[config.mk]
export PLATFORM = ihp-sg13g2
export DESIGN_NAME = fifo_8to32_v2
export DESIGN_NICKNAME = d
export VERILOG_FILES = /design/src/rtl/fifo_w2n_pkg.sv /design/src/rtl/fifo_parity_mem.sv /design/src/rtl/fifo_8to32_v2.sv
export SDC_FILE = /design/constraint.sdc
export NUM_CORES = 1
export LEC_CHECK = 0
export BUFFER_PORTS_ARGS = -buffer_cell sg13g2_buf_1
export CAP_MARGIN = 0
export CORE_UTILIZATION = 50
export CTS_CLUSTER_DIAMETER = 40
export DETAILED_ROUTE_END_ITERATION = 10
export MAX_ROUTING_LAYER = Metal4
export PLACE_DENSITY = 0.75
export RECOVER_POWER = 50
export SLEW_MARGIN = 20
export SYNTH_ARGS = -nofsm -noshare
export SYNTH_HDL_FRONTEND = slang
export SYNTH_HIERARCHICAL = 1
export SYNTH_SLANG_ARGS = --single-unit
[constraint.sdc]
create_clock -name clk -period 3.35 [get_ports clk]
set_input_delay 0.8375 -clock clk [delete_from_list [all_inputs] [get_ports clk]]
set_output_delay 0.8375 -clock clk [all_outputs]
set_load 0.01 [all_outputs]
[src/rtl/fifo_w2n_pkg.sv]
// Shared definitions for the byte-in / word-out FIFO family.
//   BYTES_PER_WORD : bytes assembled into one read word
//   parity8        : even parity of a (zero-extended) data byte
//   slot_mask      : BYTES_PER_WORD-long run of ones starting at ptr, wrapping at depth
package fifo_w2n_pkg;

   localparam int unsigned BYTES_PER_WORD = 4;
   localparam int unsigned MAX_DATA_WIDTH = 32;
   localparam int unsigned MAX_DEPTH      = 1024;
   localparam int unsigned MAX_DEPTH_AW   = 10;

   // Zero-extension of narrower data leaves the parity unchanged.
   function automatic logic parity8(input logic [MAX_DATA_WIDTH-1:0] d);
      return ^d;
   endfunction

   // Caller truncates the result to its own DEPTH.
   function automatic logic [MAX_DEPTH-1:0] slot_mask(input int unsigned ptr,
                                                      input int unsigned depth);
      logic [MAX_DEPTH-1:0] m;
      m = '0;
      for (int unsigned k = 0; k < BYTES_PER_WORD; k++) begin
         m[MAX_DEPTH_AW'((ptr + k) % depth)] = 1'b1;
      end
      return m;
   endfunction

endpackage

[src/rtl/fifo_parity_mem.sv]
// Byte storage with a stored parity bit per slot.
//   clk             : write clock
//   i_we            : write enable
//   i_waddr         : write slot
//   i_wentry        : {parity, byte} to store
//   i_raddr         : first slot of the four-slot read window
//   o_rd_entries_c  : combinational {parity, byte} for slots raddr..raddr+3 (wrapping)
module fifo_parity_mem
   import fifo_w2n_pkg::*;
#(
   parameter int unsigned ADDR_WIDTH = 4,
   parameter int unsigned DATA_WIDTH = 8,
   parameter int unsigned DEPTH      = 2**ADDR_WIDTH
)(
   input  logic                                       clk,
   input  logic                                       i_we,
   input  logic [ADDR_WIDTH-1:0]                      i_waddr,
   input  logic [DATA_WIDTH:0]                        i_wentry,
   input  logic [ADDR_WIDTH-1:0]                      i_raddr,
   output logic [BYTES_PER_WORD-1:0][DATA_WIDTH:0]    o_rd_entries_c
);

   logic [DATA_WIDTH:0] r_mem [DEPTH];

   // Storage is intentionally not reset; occupancy is tracked separately.
   always_ff @(posedge clk) begin
      if (i_we) begin
         r_mem[i_waddr] <= i_wentry;
      end
   end

   // Read window wraps naturally through the address width.
   always_comb begin
      o_rd_entries_c = '0;
      for (int unsigned k = 0; k < BYTES_PER_WORD; k++) begin
         o_rd_entries_c[k] = r_mem[i_raddr + ADDR_WIDTH'(k)];
      end
   end

endmodule

[src/rtl/fifo_8to32_v2.sv]
// Byte-in, word-out width-converting FIFO with per-slot occupancy and read parity check.
//   clk, rst      : clock, asynchronous active-high reset
//   w_data, wr_en : write byte and request (ignored when full)
//   rd_en         : word read request (ignored when fewer than four bytes held)
//   r_data        : last read word, oldest byte in the low bits
//   empty, full   : fewer than four bytes / all slots occupied
//   status_reg    : bit i set while slot i holds valid data
//   parity_error  : parity mismatch seen on the last read
module fifo_8to32_v2
   import fifo_w2n_pkg::*;
#(
   parameter int unsigned ADDR_WIDTH = 4,
   parameter int unsigned DATA_WIDTH = 8,
   parameter int unsigned DEPTH      = 2**ADDR_WIDTH,
   parameter int unsigned READ_WIDTH = 4*DATA_WIDTH
)(
   input  logic                  clk,
   input  logic                  rst,
   input  logic [DATA_WIDTH-1:0] w_data,
   input  logic                  wr_en,
   output logic                  full,
   output logic [READ_WIDTH-1:0] r_data,
   input  logic                  rd_en,
   output logic                  empty,
   output logic [DEPTH-1:0]      status_reg,
   output logic                  parity_error
);

   localparam int unsigned CNT_W = $clog2(DEPTH + 1);
   localparam int unsigned ENT_W = DATA_WIDTH + 1;

   logic [ADDR_WIDTH-1:0]                  r_wr_ptr;
   logic [ADDR_WIDTH-1:0]                  r_rd_ptr;
   logic [CNT_W-1:0]                       r_count;
   logic                                   r_empty;
   logic                                   r_full;

   logic                                   w_wr_fire;
   logic                                   w_rd_fire;
   logic [ENT_W-1:0]                       w_wr_entry;
   logic [BYTES_PER_WORD-1:0][ENT_W-1:0]   w_rd_entries;
   logic [CNT_W-1:0]                       w_count_nxt;
   logic [DEPTH-1:0]                       w_status_nxt;
   logic [READ_WIDTH-1:0]                  w_rd_word;
   logic                                   w_par_err;

   assign w_wr_fire  = wr_en & ~r_full;
   assign w_rd_fire  = rd_en & ~r_empty;
   assign w_wr_entry = {parity8(MAX_DATA_WIDTH'(w_data)), w_data};
   assign full       = r_full;
   assign empty      = r_empty;

   fifo_parity_mem #(
      .ADDR_WIDTH (ADDR_WIDTH),
      .DATA_WIDTH (DATA_WIDTH),
      .DEPTH      (DEPTH)
   ) u_mem (
      .clk            (clk),
      .i_we           (w_wr_fire),
      .i_waddr        (r_wr_ptr),
      .i_wentry       (w_wr_entry),
      .i_raddr        (r_rd_ptr),
      .o_rd_entries_c (w_rd_entries)
   );

   // Occupancy: +1 write, -4 read, -3 both.
   always_comb begin
      w_count_nxt = r_count;
      case ({w_wr_fire, w_rd_fire})
         2'b10:   w_count_nxt = r_count + CNT_W'(1);
         2'b01:   w_count_nxt = r_count - CNT_W'(BYTES_PER_WORD);
         2'b11:   w_count_nxt = r_count - CNT_W'(BYTES_PER_WORD - 1);
         default: w_count_nxt = r_count;
      endcase
   end

   // The written slot never overlaps the read window, so set/clear order is irrelevant.
   always_comb begin
      w_status_nxt = status_reg;
      if (w_wr_fire) begin
         w_status_nxt = w_status_nxt | (DEPTH'(1) << r_wr_ptr);
      end
      if (w_rd_fire) begin
         w_status_nxt = w_status_nxt & ~DEPTH'(slot_mask(32'(r_rd_ptr), DEPTH));
      end
   end

   // Word assembly and per-byte parity recheck.
   always_comb begin
      w_rd_word = '0;
      w_par_err = 1'b0;
      for (int unsigned k = 0; k < BYTES_PER_WORD; k++) begin
         w_rd_word[k*DATA_WIDTH +: DATA_WIDTH] = w_rd_entries[k][DATA_WIDTH-1:0];
         w_par_err = w_par_err |
            (parity8(MAX_DATA_WIDTH'(w_rd_entries[k][DATA_WIDTH-1:0])) != w_rd_entries[k][DATA_WIDTH]);
      end
   end

   // Flags are registered from the next count, so they track count with no extra lag.
   always_ff @(posedge clk or posedge rst) begin
      if (rst) begin
         r_wr_ptr     <= '0;
         r_rd_ptr     <= '0;
         r_count      <= '0;
         r_empty      <= 1'b1;
         r_full       <= 1'b0;
         status_reg   <= '0;
         r_data       <= '0;
         parity_error <= 1'b0;
      end else begin
         if (w_wr_fire) begin
            r_wr_ptr <= r_wr_ptr + ADDR_WIDTH'(1);
         end
         if (w_rd_fire) begin
            r_rd_ptr     <= r_rd_ptr + ADDR_WIDTH'(BYTES_PER_WORD);
            r_data       <= w_rd_word;
            parity_error <= w_par_err;
         end
         if (w_wr_fire | w_rd_fire) begin
            r_count    <= w_count_nxt;
            r_empty    <= (w_count_nxt < CNT_W'(BYTES_PER_WORD));
            r_full     <= (w_count_nxt == CNT_W'(DEPTH));
            status_reg <= w_status_nxt;
         end
      end
   end

endmodule

==> results of run 1 <==
cells by family after synthesis:
group / count (synthesis) / share of synthesized area (%)
buf+inv: 137 / 5.710
mux: 306 / 26.77
other cells: 2 / 0.05987
compound gates: 283 / 12.37
simple gates: 291 / 10.18
xor+xnor: 55 / 3.293
flops: 206 / 41.62
layout make-up:
class	instances	area, um^2
sequential	206	10090
fill	2385	19660
clock inverter	14	96.16
tie	148	1074
inverter	17	114.3
multi-input combinational	935	12740
timing repair buffer	174	1283
clock buffer	60	2308
routing by layer:
layer,part of all wire [%],global-route usage (%),wire [um],vias to the layer above
Metal5,0,-,0,-
Metal4,9.1,1.082,5293,0
Metal3,46,18.98,26940,723
Metal2,45,27.06,26030,5249
Metal1,-,-,-,5226
power breakdown:
group / switching, mW / total (mW) / internal (mW)
Clock: 0.911 / 3.11 / 2.20
Sequential: 0.898 / 5.86 / 4.97
Combinational: 2.80 / 5.55 / 2.75
Total: 4.61 / 14.5 / 9.92
cell usage after synthesis:
library cell | number | area [um^2]
a21o_1 | 29 | 368.3
a21oi_1 | 74 | 671.3
a21oi_2 | 7 | 101.6
a221oi_1 | 30 | 435.5
a22oi_1 | 70 | 759.4
and2_1 | 44 | 399.2
and2_2 | 1 | 10.89
and3_1 | 1 | 12.70
buf_1 | 56 | 406.4
buf_2 | 34 | 308.4
buf_4 | 17 | 246.8
buf_8 | 13 | 306.6
dfrbpq_1 | 206 | 10090
inv_1 | 12 | 65.32
inv_2 | 3 | 21.77
inv_4 | 1 | 10.89
inv_8 | 1 | 18.14
mux2_1 | 259 | 4699
mux4_1 | 47 | 1791
nand2_1 | 63 | 457.2
nand2_2 | 1 | 10.89
nand2b_1 | 35 | 317.5
nand2b_2 | 1 | 14.52
nand3_1 | 18 | 163.3
nand3b_1 | 1 | 12.70
nor2_1 | 68 | 493.5
nor2_2 | 7 | 76.20
nor2b_1 | 22 | 199.6
nor3_1 | 20 | 181.4
nor3_2 | 2 | 32.66
nor4_1 | 1 | 10.89
nor4_2 | 1 | 21.77
o21ai_1 | 73 | 662.3
or2_1 | 3 | 27.22
or3_1 | 2 | 25.40
tiehi | 1 | 7.258
tielo | 1 | 7.258
xnor2_1 | 45 | 653.2
xor2_1 | 10 | 145.2
per-stage QoR:
stage	std cells	power, mW	setup slack, ns
2_1_floorplan	1426	9.768	1.217
3_3_place_gp	1480	11.08	1.031
3_5_place_dp	1480	11.19	1.019
4_1_cts	1554	14.34	1.022
5_1_grt	1554	15.12	0.7835
6_report	1554	14.52	0.9351
worst max-delay path, delay by kind of cell, from the launching register on:
family | cells | cell delay (ns)
buf+inv | 3 | 0.65
flops | 1 | 0.25
compound gates | 4 | 0.70
simple gates | 3 | 0.38
xor+xnor | 2 | 0.30
final timing paths:
kind	startpoint	to	slack [ns]	depth (start not counted)
worst max-delay path	r_rd_ptr[2]	parity_error	0.94	12
worst min-delay path	status_reg[8]	status_reg[8]	0.28	2
worst max register to register	r_rd_ptr[2]	parity_error	0.94	12
worst min register to register	status_reg[8]	status_reg[8]	0.28	2
max in group asynchronous	rst	r_data[26]	1.77	5
min in group asynchronous	rst	status_reg[10]	0.84	2
==> summary.txt, run 1 <==
CP endpoint kind -> register
Worst setup path class -> register to register
Initial antenna violation count -> 0
Most used cell, CP -> buf_1
GRT overflow -> 0
H-Tree Depth -> 3
I/O Buffers -> 62
Setup violators final -> 0
CP peak stage delay -> 0.46 ns
Diodes inserted -> 0
Syn Inst Count -> 1,280
Wire length per cell -> 37.49 um
Commonest non-fill, non-tap cell in the layout -> mux2_1
Startpoint Class -> register
Hold buffer count at CTS -> 0
Die ar. -> 65,130 um^2
Clock Latency Late Sink -> 0.31 ns
Vias in the first global route -> 10.98k
HP Class -> register to register
CTS Buf Count -> 44
DR iter-0 viols -> 1,029
Tap Cells -> 0
Fin crit period -> 2.415 ns
# resized after CTS -> 0
IO Count -> 63
Die height -> 255.2 um
PwrDens -> 524.2 nW/um^2
Slew Limit Fails -> 0
Crit-path cells -> buf_1 -> buf_1 -> buf_1 -> and2_1 -> a22oi_1 -> nand3_1 -> o21ai_1 -> a221oi_1 -> xnor2_1 -> xnor2_1 -> nor4_1 -> o21ai_1
Area growth syn-to-layout -> 14.25%
Chip width -> 255.2 um
Hold WS -> 0.2798 ns
Clk slew on worst S/H paths -> 0.02 ns
Slew of the pin with the lowest slew margin -> 0.8184 ns
Share of post-route cells with drive strength above 1 -> 6.371%
Post-DR vias/cell -> 7.206
Fmax -> 0.4141 GHz
CTS Root Cell -> buf_8
Post-route DRC -> 0
Fin Clk Skew -> 0.01199 ns
Avg Cell Area, Syn -> 18.94 um^2
Initial Util -> 51.19%
Routed wire length -> 58.26 mm
First-pass GRT wire length -> 85.92 mm
Most frequent cells in the layout -> mux2_1 (259), dfrbpq_1 (206), buf_1 (163)
Critical path peak fanout -> 8
TritonCTS clock tree -> done
Post-synthesis sequential area ratio -> 41.62%
Post-Syn Area -> 24,250 um^2
Yosys reg bits -> 206
Outcome -> complete, no violations
GP Congestion -> 0.6428
Max-fanout violation count -> 0
Hold Vio Cnt, Final -> 0
Post-DP HPWL -> 42.08 mm
GRT Total Usage -> 15.98%
Synth warnings -> 4
Unrepaired setup endpoints after global routing -> no
CORE AREA -> 47,370 um^2
Largest register FFs -> 144
Vias -> 11.20k
Sink Count -> 206
Leakage -> 1422 nW
WP data arrival -> 2.60 ns
Largest net degree at the start of global routing -> 128
Maximum vdd ir drop -> 8.079 mV
Slowest CP cell -> a221oi_1
Pre-antenna DRT Iters -> 5
Postcts setup bufs -> 0
Synth cell types -> 39
Final Cycle Share -> 72.09%
Routed Antenna Nets -> 0
Setup total negative slack -> 0 ns
Site row count -> 57
WP data required -> 3.54 ns
Max-Cap Viols -> 0
Max-slew headroom -> 67.36%
Clock tree buffer depth -> 3
Util after Layout -> 58.49%
Placed Area -> 25,320 um^2
Post-layout net count -> 1,538
Final Cell Area -> 27,700 um^2
Note: power is estimated with default switching activity, not from simulation.
==> inputs of run 2 (changes only) <==
--- a/config.mk
+++ b/config.mk
@@ -5,13 +5,14 @@
 export SDC_FILE = /design/constraint.sdc
 export NUM_CORES = 1
 export LEC_CHECK = 0
+export ABC_AREA = 1
 export BUFFER_PORTS_ARGS = -buffer_cell sg13g2_buf_1
 export CAP_MARGIN = 0
 export CORE_UTILIZATION = 50
 export CTS_CLUSTER_DIAMETER = 40
 export DETAILED_ROUTE_END_ITERATION = 10
 export MAX_ROUTING_LAYER = Metal4
-export PLACE_DENSITY = 0.75
+export PLACE_DENSITY = 0.78
 export RECOVER_POWER = 50
 export SLEW_MARGIN = 20
 export SYNTH_ARGS = -nofsm -noshare
==> constraint.sdc (replaced) <==
create_clock -name clk -period 1.98 [get_ports clk]
set_input_delay 0.495 -clock clk [delete_from_list [all_inputs] [get_ports clk]]
set_output_delay 0.495 -clock clk [all_outputs]
set_load 0.01 [all_outputs]
==> summary.txt, run 2 <==
Outcome -> complete, no violations
GP Congestion -> 0.7833 (+22%)
CTS Root Cell -> buf_8
Pre-antenna DRT Iters -> 5 (unchanged)
Fin crit period -> 1.866 ns (-0.5493 ns)
Syn Inst Count -> 1,736 (+36%)
Min-delay src -> status_reg[6]
Post-layout net count -> 2,014 (+31%)
Cell taking the most area after synthesis -> dfrbpq_1
CP peak stage delay -> 0.26 ns (-0.20 ns)
GRT overflow -> 0 (unchanged)
Post-synthesis sequential area ratio -> 41.91% (+0.29 points)
I/O Buffers -> 62 (unchanged)
Largest register FFs -> 144 (unchanged)
H-Tree Depth -> 3 (unchanged)
Primary FF master, synth -> dfrbpq_1
Setup violators final -> 0 (unchanged)
Tap Cells -> 0 (unchanged)
Worst setup path class -> register to register
Metal4 WL -> 6.133 mm (+16%)
IO Count -> 63 (unchanged)
Clock Latency Late Sink -> 0.31 ns (about the same)
DR iter-0 viols -> 1,396 (+36%)
Initial Util -> 51.06% (-0.13 points)
Routed Antenna Nets -> 0 (unchanged)
Die height -> 254.5 um (-0.30%)
Critical path peak fanout -> 8 (unchanged)
Hold Vio Cnt, Final -> 0 (unchanged)
First-pass GRT wire length -> 86.10 mm (+0.21%)
Final Cell Area -> 27,540 um^2 (-0.58%)
Synth cell types -> 35 (-10%)
Fin Clk Skew -> 0.006539 ns (-0.005455 ns)
Synth warnings -> 4 (unchanged)
Hold WS -> 0.2849 ns (+0.005046 ns)
HP Class -> register to register
Chip width -> 254.5 um (-0.30%)
Setup total negative slack -> 0 ns (unchanged)
Avg Cell Area, Syn -> 13.87 um^2 (-27%)
Slew Limit Fails -> 0 (unchanged)
Top delay family on crit path -> simple AND/OR/NAND/NOR gates
Max-fanout violation count -> 0 (unchanged)
PwrDens -> 839.1 nW/um^2 (+60%)
Max-Cap Viols -> 0 (unchanged)
Commonest cells post-synth -> nand2_1 (436), o21ai_1 (268), dfrbpq_1 (206), nand3_1 (139), inv_1 (112)
Share of post-route cells with drive strength above 1 -> 7.488% (+1.1 points)
Vias in the first global route -> 12.30k (+12%)
Startpoint Class -> register
FF-to-FF Start -> r_rd_ptr[3]
Yosys reg bits -> 206 (unchanged)
Worst Hold End -> status_reg[6]
Diodes inserted -> 0 (unchanged)
Final Cycle Share -> 94.23% (+22 points)
Sink Count -> 206 (unchanged)
Reg-to-reg endpoint -> parity_error
Post-DP HPWL -> 43.59 mm (+3.6%)
Area growth syn-to-layout -> 14.38%
Die ar. -> 64,740 um^2 (-0.60%)
Layout filler cell count -> 2,562 (+7.4%)
Crit-path cells -> inv_4 -> nand2_2 -> nand2_2 -> inv_4 -> buf_1 -> a221oi_1 -> a22oi_1 -> xnor2_1 -> xor2_1 -> nand2b_1 -> nand3_1 -> nand2_1 -> nor2_1 -> nor2b_1 -> nor2b_1
Post-DR vias/cell -> 6.460 (-10%)
Reg2Reg Setup Slack -> 0.11 ns (-0.82 ns)
Site row count -> 57 (unchanged)
Clk slew on worst S/H paths -> 0.02 ns (about the same)
Initial antenna violation count -> 0 (unchanged)
Vias -> 13.11k (+17%)
Fmax -> 0.5360 GHz (+29%)
Most frequent cells in the layout -> nand2_1 (437), o21ai_1 (268), dfrbpq_1 (206)
GRT Total Usage -> 15.68% (-0.30 points)
WP data required -> 2.18 ns (-1.36 ns)
WP data arrival -> 2.06 ns (-0.54 ns)
TritonCTS clock tree -> done
Placed Area -> 24,840 um^2 (-1.9%)
Max-slew headroom -> 79.60% (+12 points)
Top-count cell post-synth -> nand2_1
CTS Buf Count -> 49 (+11%)
Post-Syn Area -> 24,080 um^2 (-0.70%)
Maximum vdd ir drop -> 29.84 mV (+270%)
Worst hold stages -> 2 (unchanged)
Unrepaired setup endpoints after global routing -> no
Wire length per cell -> 27.72 um (-26%)
Clock tree buffer depth -> 3 (unchanged)
Commonest non-fill, non-tap cell in the layout -> nand2_1
Slowest CP cell -> dfrbpq_1
Leakage -> 1397 nW (-1.8%)
DR WL Metal3 -> 24.02 mm (-11%)
Path depth of the worst reg2reg path -> 15 (+3)
Yosys top cell area share -> 41.91% (+0.29 points)
WL Metal2 -> 26.11 mm (+0.31%)
CP endpoint kind -> register
Synth area leaders -> dfrbpq_1 (42%), nand2_1 (13%), o21ai_1 (10%)
CORE AREA -> 47,160 um^2 (-0.44%)
Routed wire length -> 56.26 mm (-3.4%)
Slew of the pin with the lowest slew margin -> 0.5115 ns (-0.3069 ns)
Largest net degree at the start of global routing -> 275 (+110%)
CP Buf/Inv Count -> 3 (unchanged)
Post-route DRC -> 0 (unchanged)
==> run 2: cells by family after synthesis <==
family / synth area share [%]
AO/OA/AOI/OAI: 15.38
XOR/XNOR: 2.351
buffers and inverters: 10.30
flip-flops: 41.91
multiplexers: 2.185
other: 0.06028
AND/OR/NAND/NOR: 27.81
==> run 2: repair_timing <==
action	4_1_cts	5_1_grt
endpoints found under the setup margin	0	1
gates resized for setup	0	6
setup buffers	0	2
hold buffers	0	0
==> run 2: how the worst max path moves through the flow <==
stage,from,to,cells past startpoint
final,r_rd_ptr[3],parity_error,15
after floorplan,rst,empty,1
after CTS,r_rd_ptr[3],parity_error,15
after global placement,r_rd_ptr[2],parity_error,15
after detailed placement,r_rd_ptr[3],parity_error,15
after global routing,r_rd_ptr[3],parity_error,15
==> run 2: cell type report <==
type,instances,area [um^2],share of cell area (%)
repair buffers,195,1459,5.296
clock inverters,14,117.9,0.4282
multi-input cells,1278,11490,41.73
clock buffers,65,2578,9.361
flip-flops and latches,206,10090,36.64
tie cells,146,1060,3.847
inverters,126,743.9,2.701
==> run 2: power by group <==
group / switching, mW / internal [mW]
clock network: 1.66 / 4.17
registers: 0.758 / 8.28
logic: 5.25 / 2.99
==> run 2: worst register-to-register path, stage delays in order, from the launching register on <==
cell	delay, ns
dfrbpq_1	0.26
inv_4	0.07
nand2_2	0.09
nand2_2	0.16
inv_4	0.07
buf_1	0.14
a221oi_1	0.07
a22oi_1	0.18
xnor2_1	0.17
xor2_1	0.15
nand2b_1	0.09
nand3_1	0.05
nand2_1	0.07
nor2_1	0.07
nor2b_1	0.11
nor2b_1	0.04
==> run 2: per-layer routing <==
layer	global-route usage [%]	share of wire, %	vias up
Metal5	-	0	-
Metal4	1.191	11	0
Metal3	16.92	43	786
Metal2	28.59	46	6036
Metal1	-	-	6292
==> run 2: per-stage QoR <==
stage,utilization [%],power [mW],cells,setup WS (ns)
final,58.40,23.11,2030,0.1143
after global routing,58.40,24.24,2030,0.0007450
after CTS,58.39,22.82,2028,0.06045
after detailed placement,52.67,16.91,1949,0.1219
after global placement,52.67,16.64,1949,0.1720
after floorplan,-,14.97,1880,0.1896
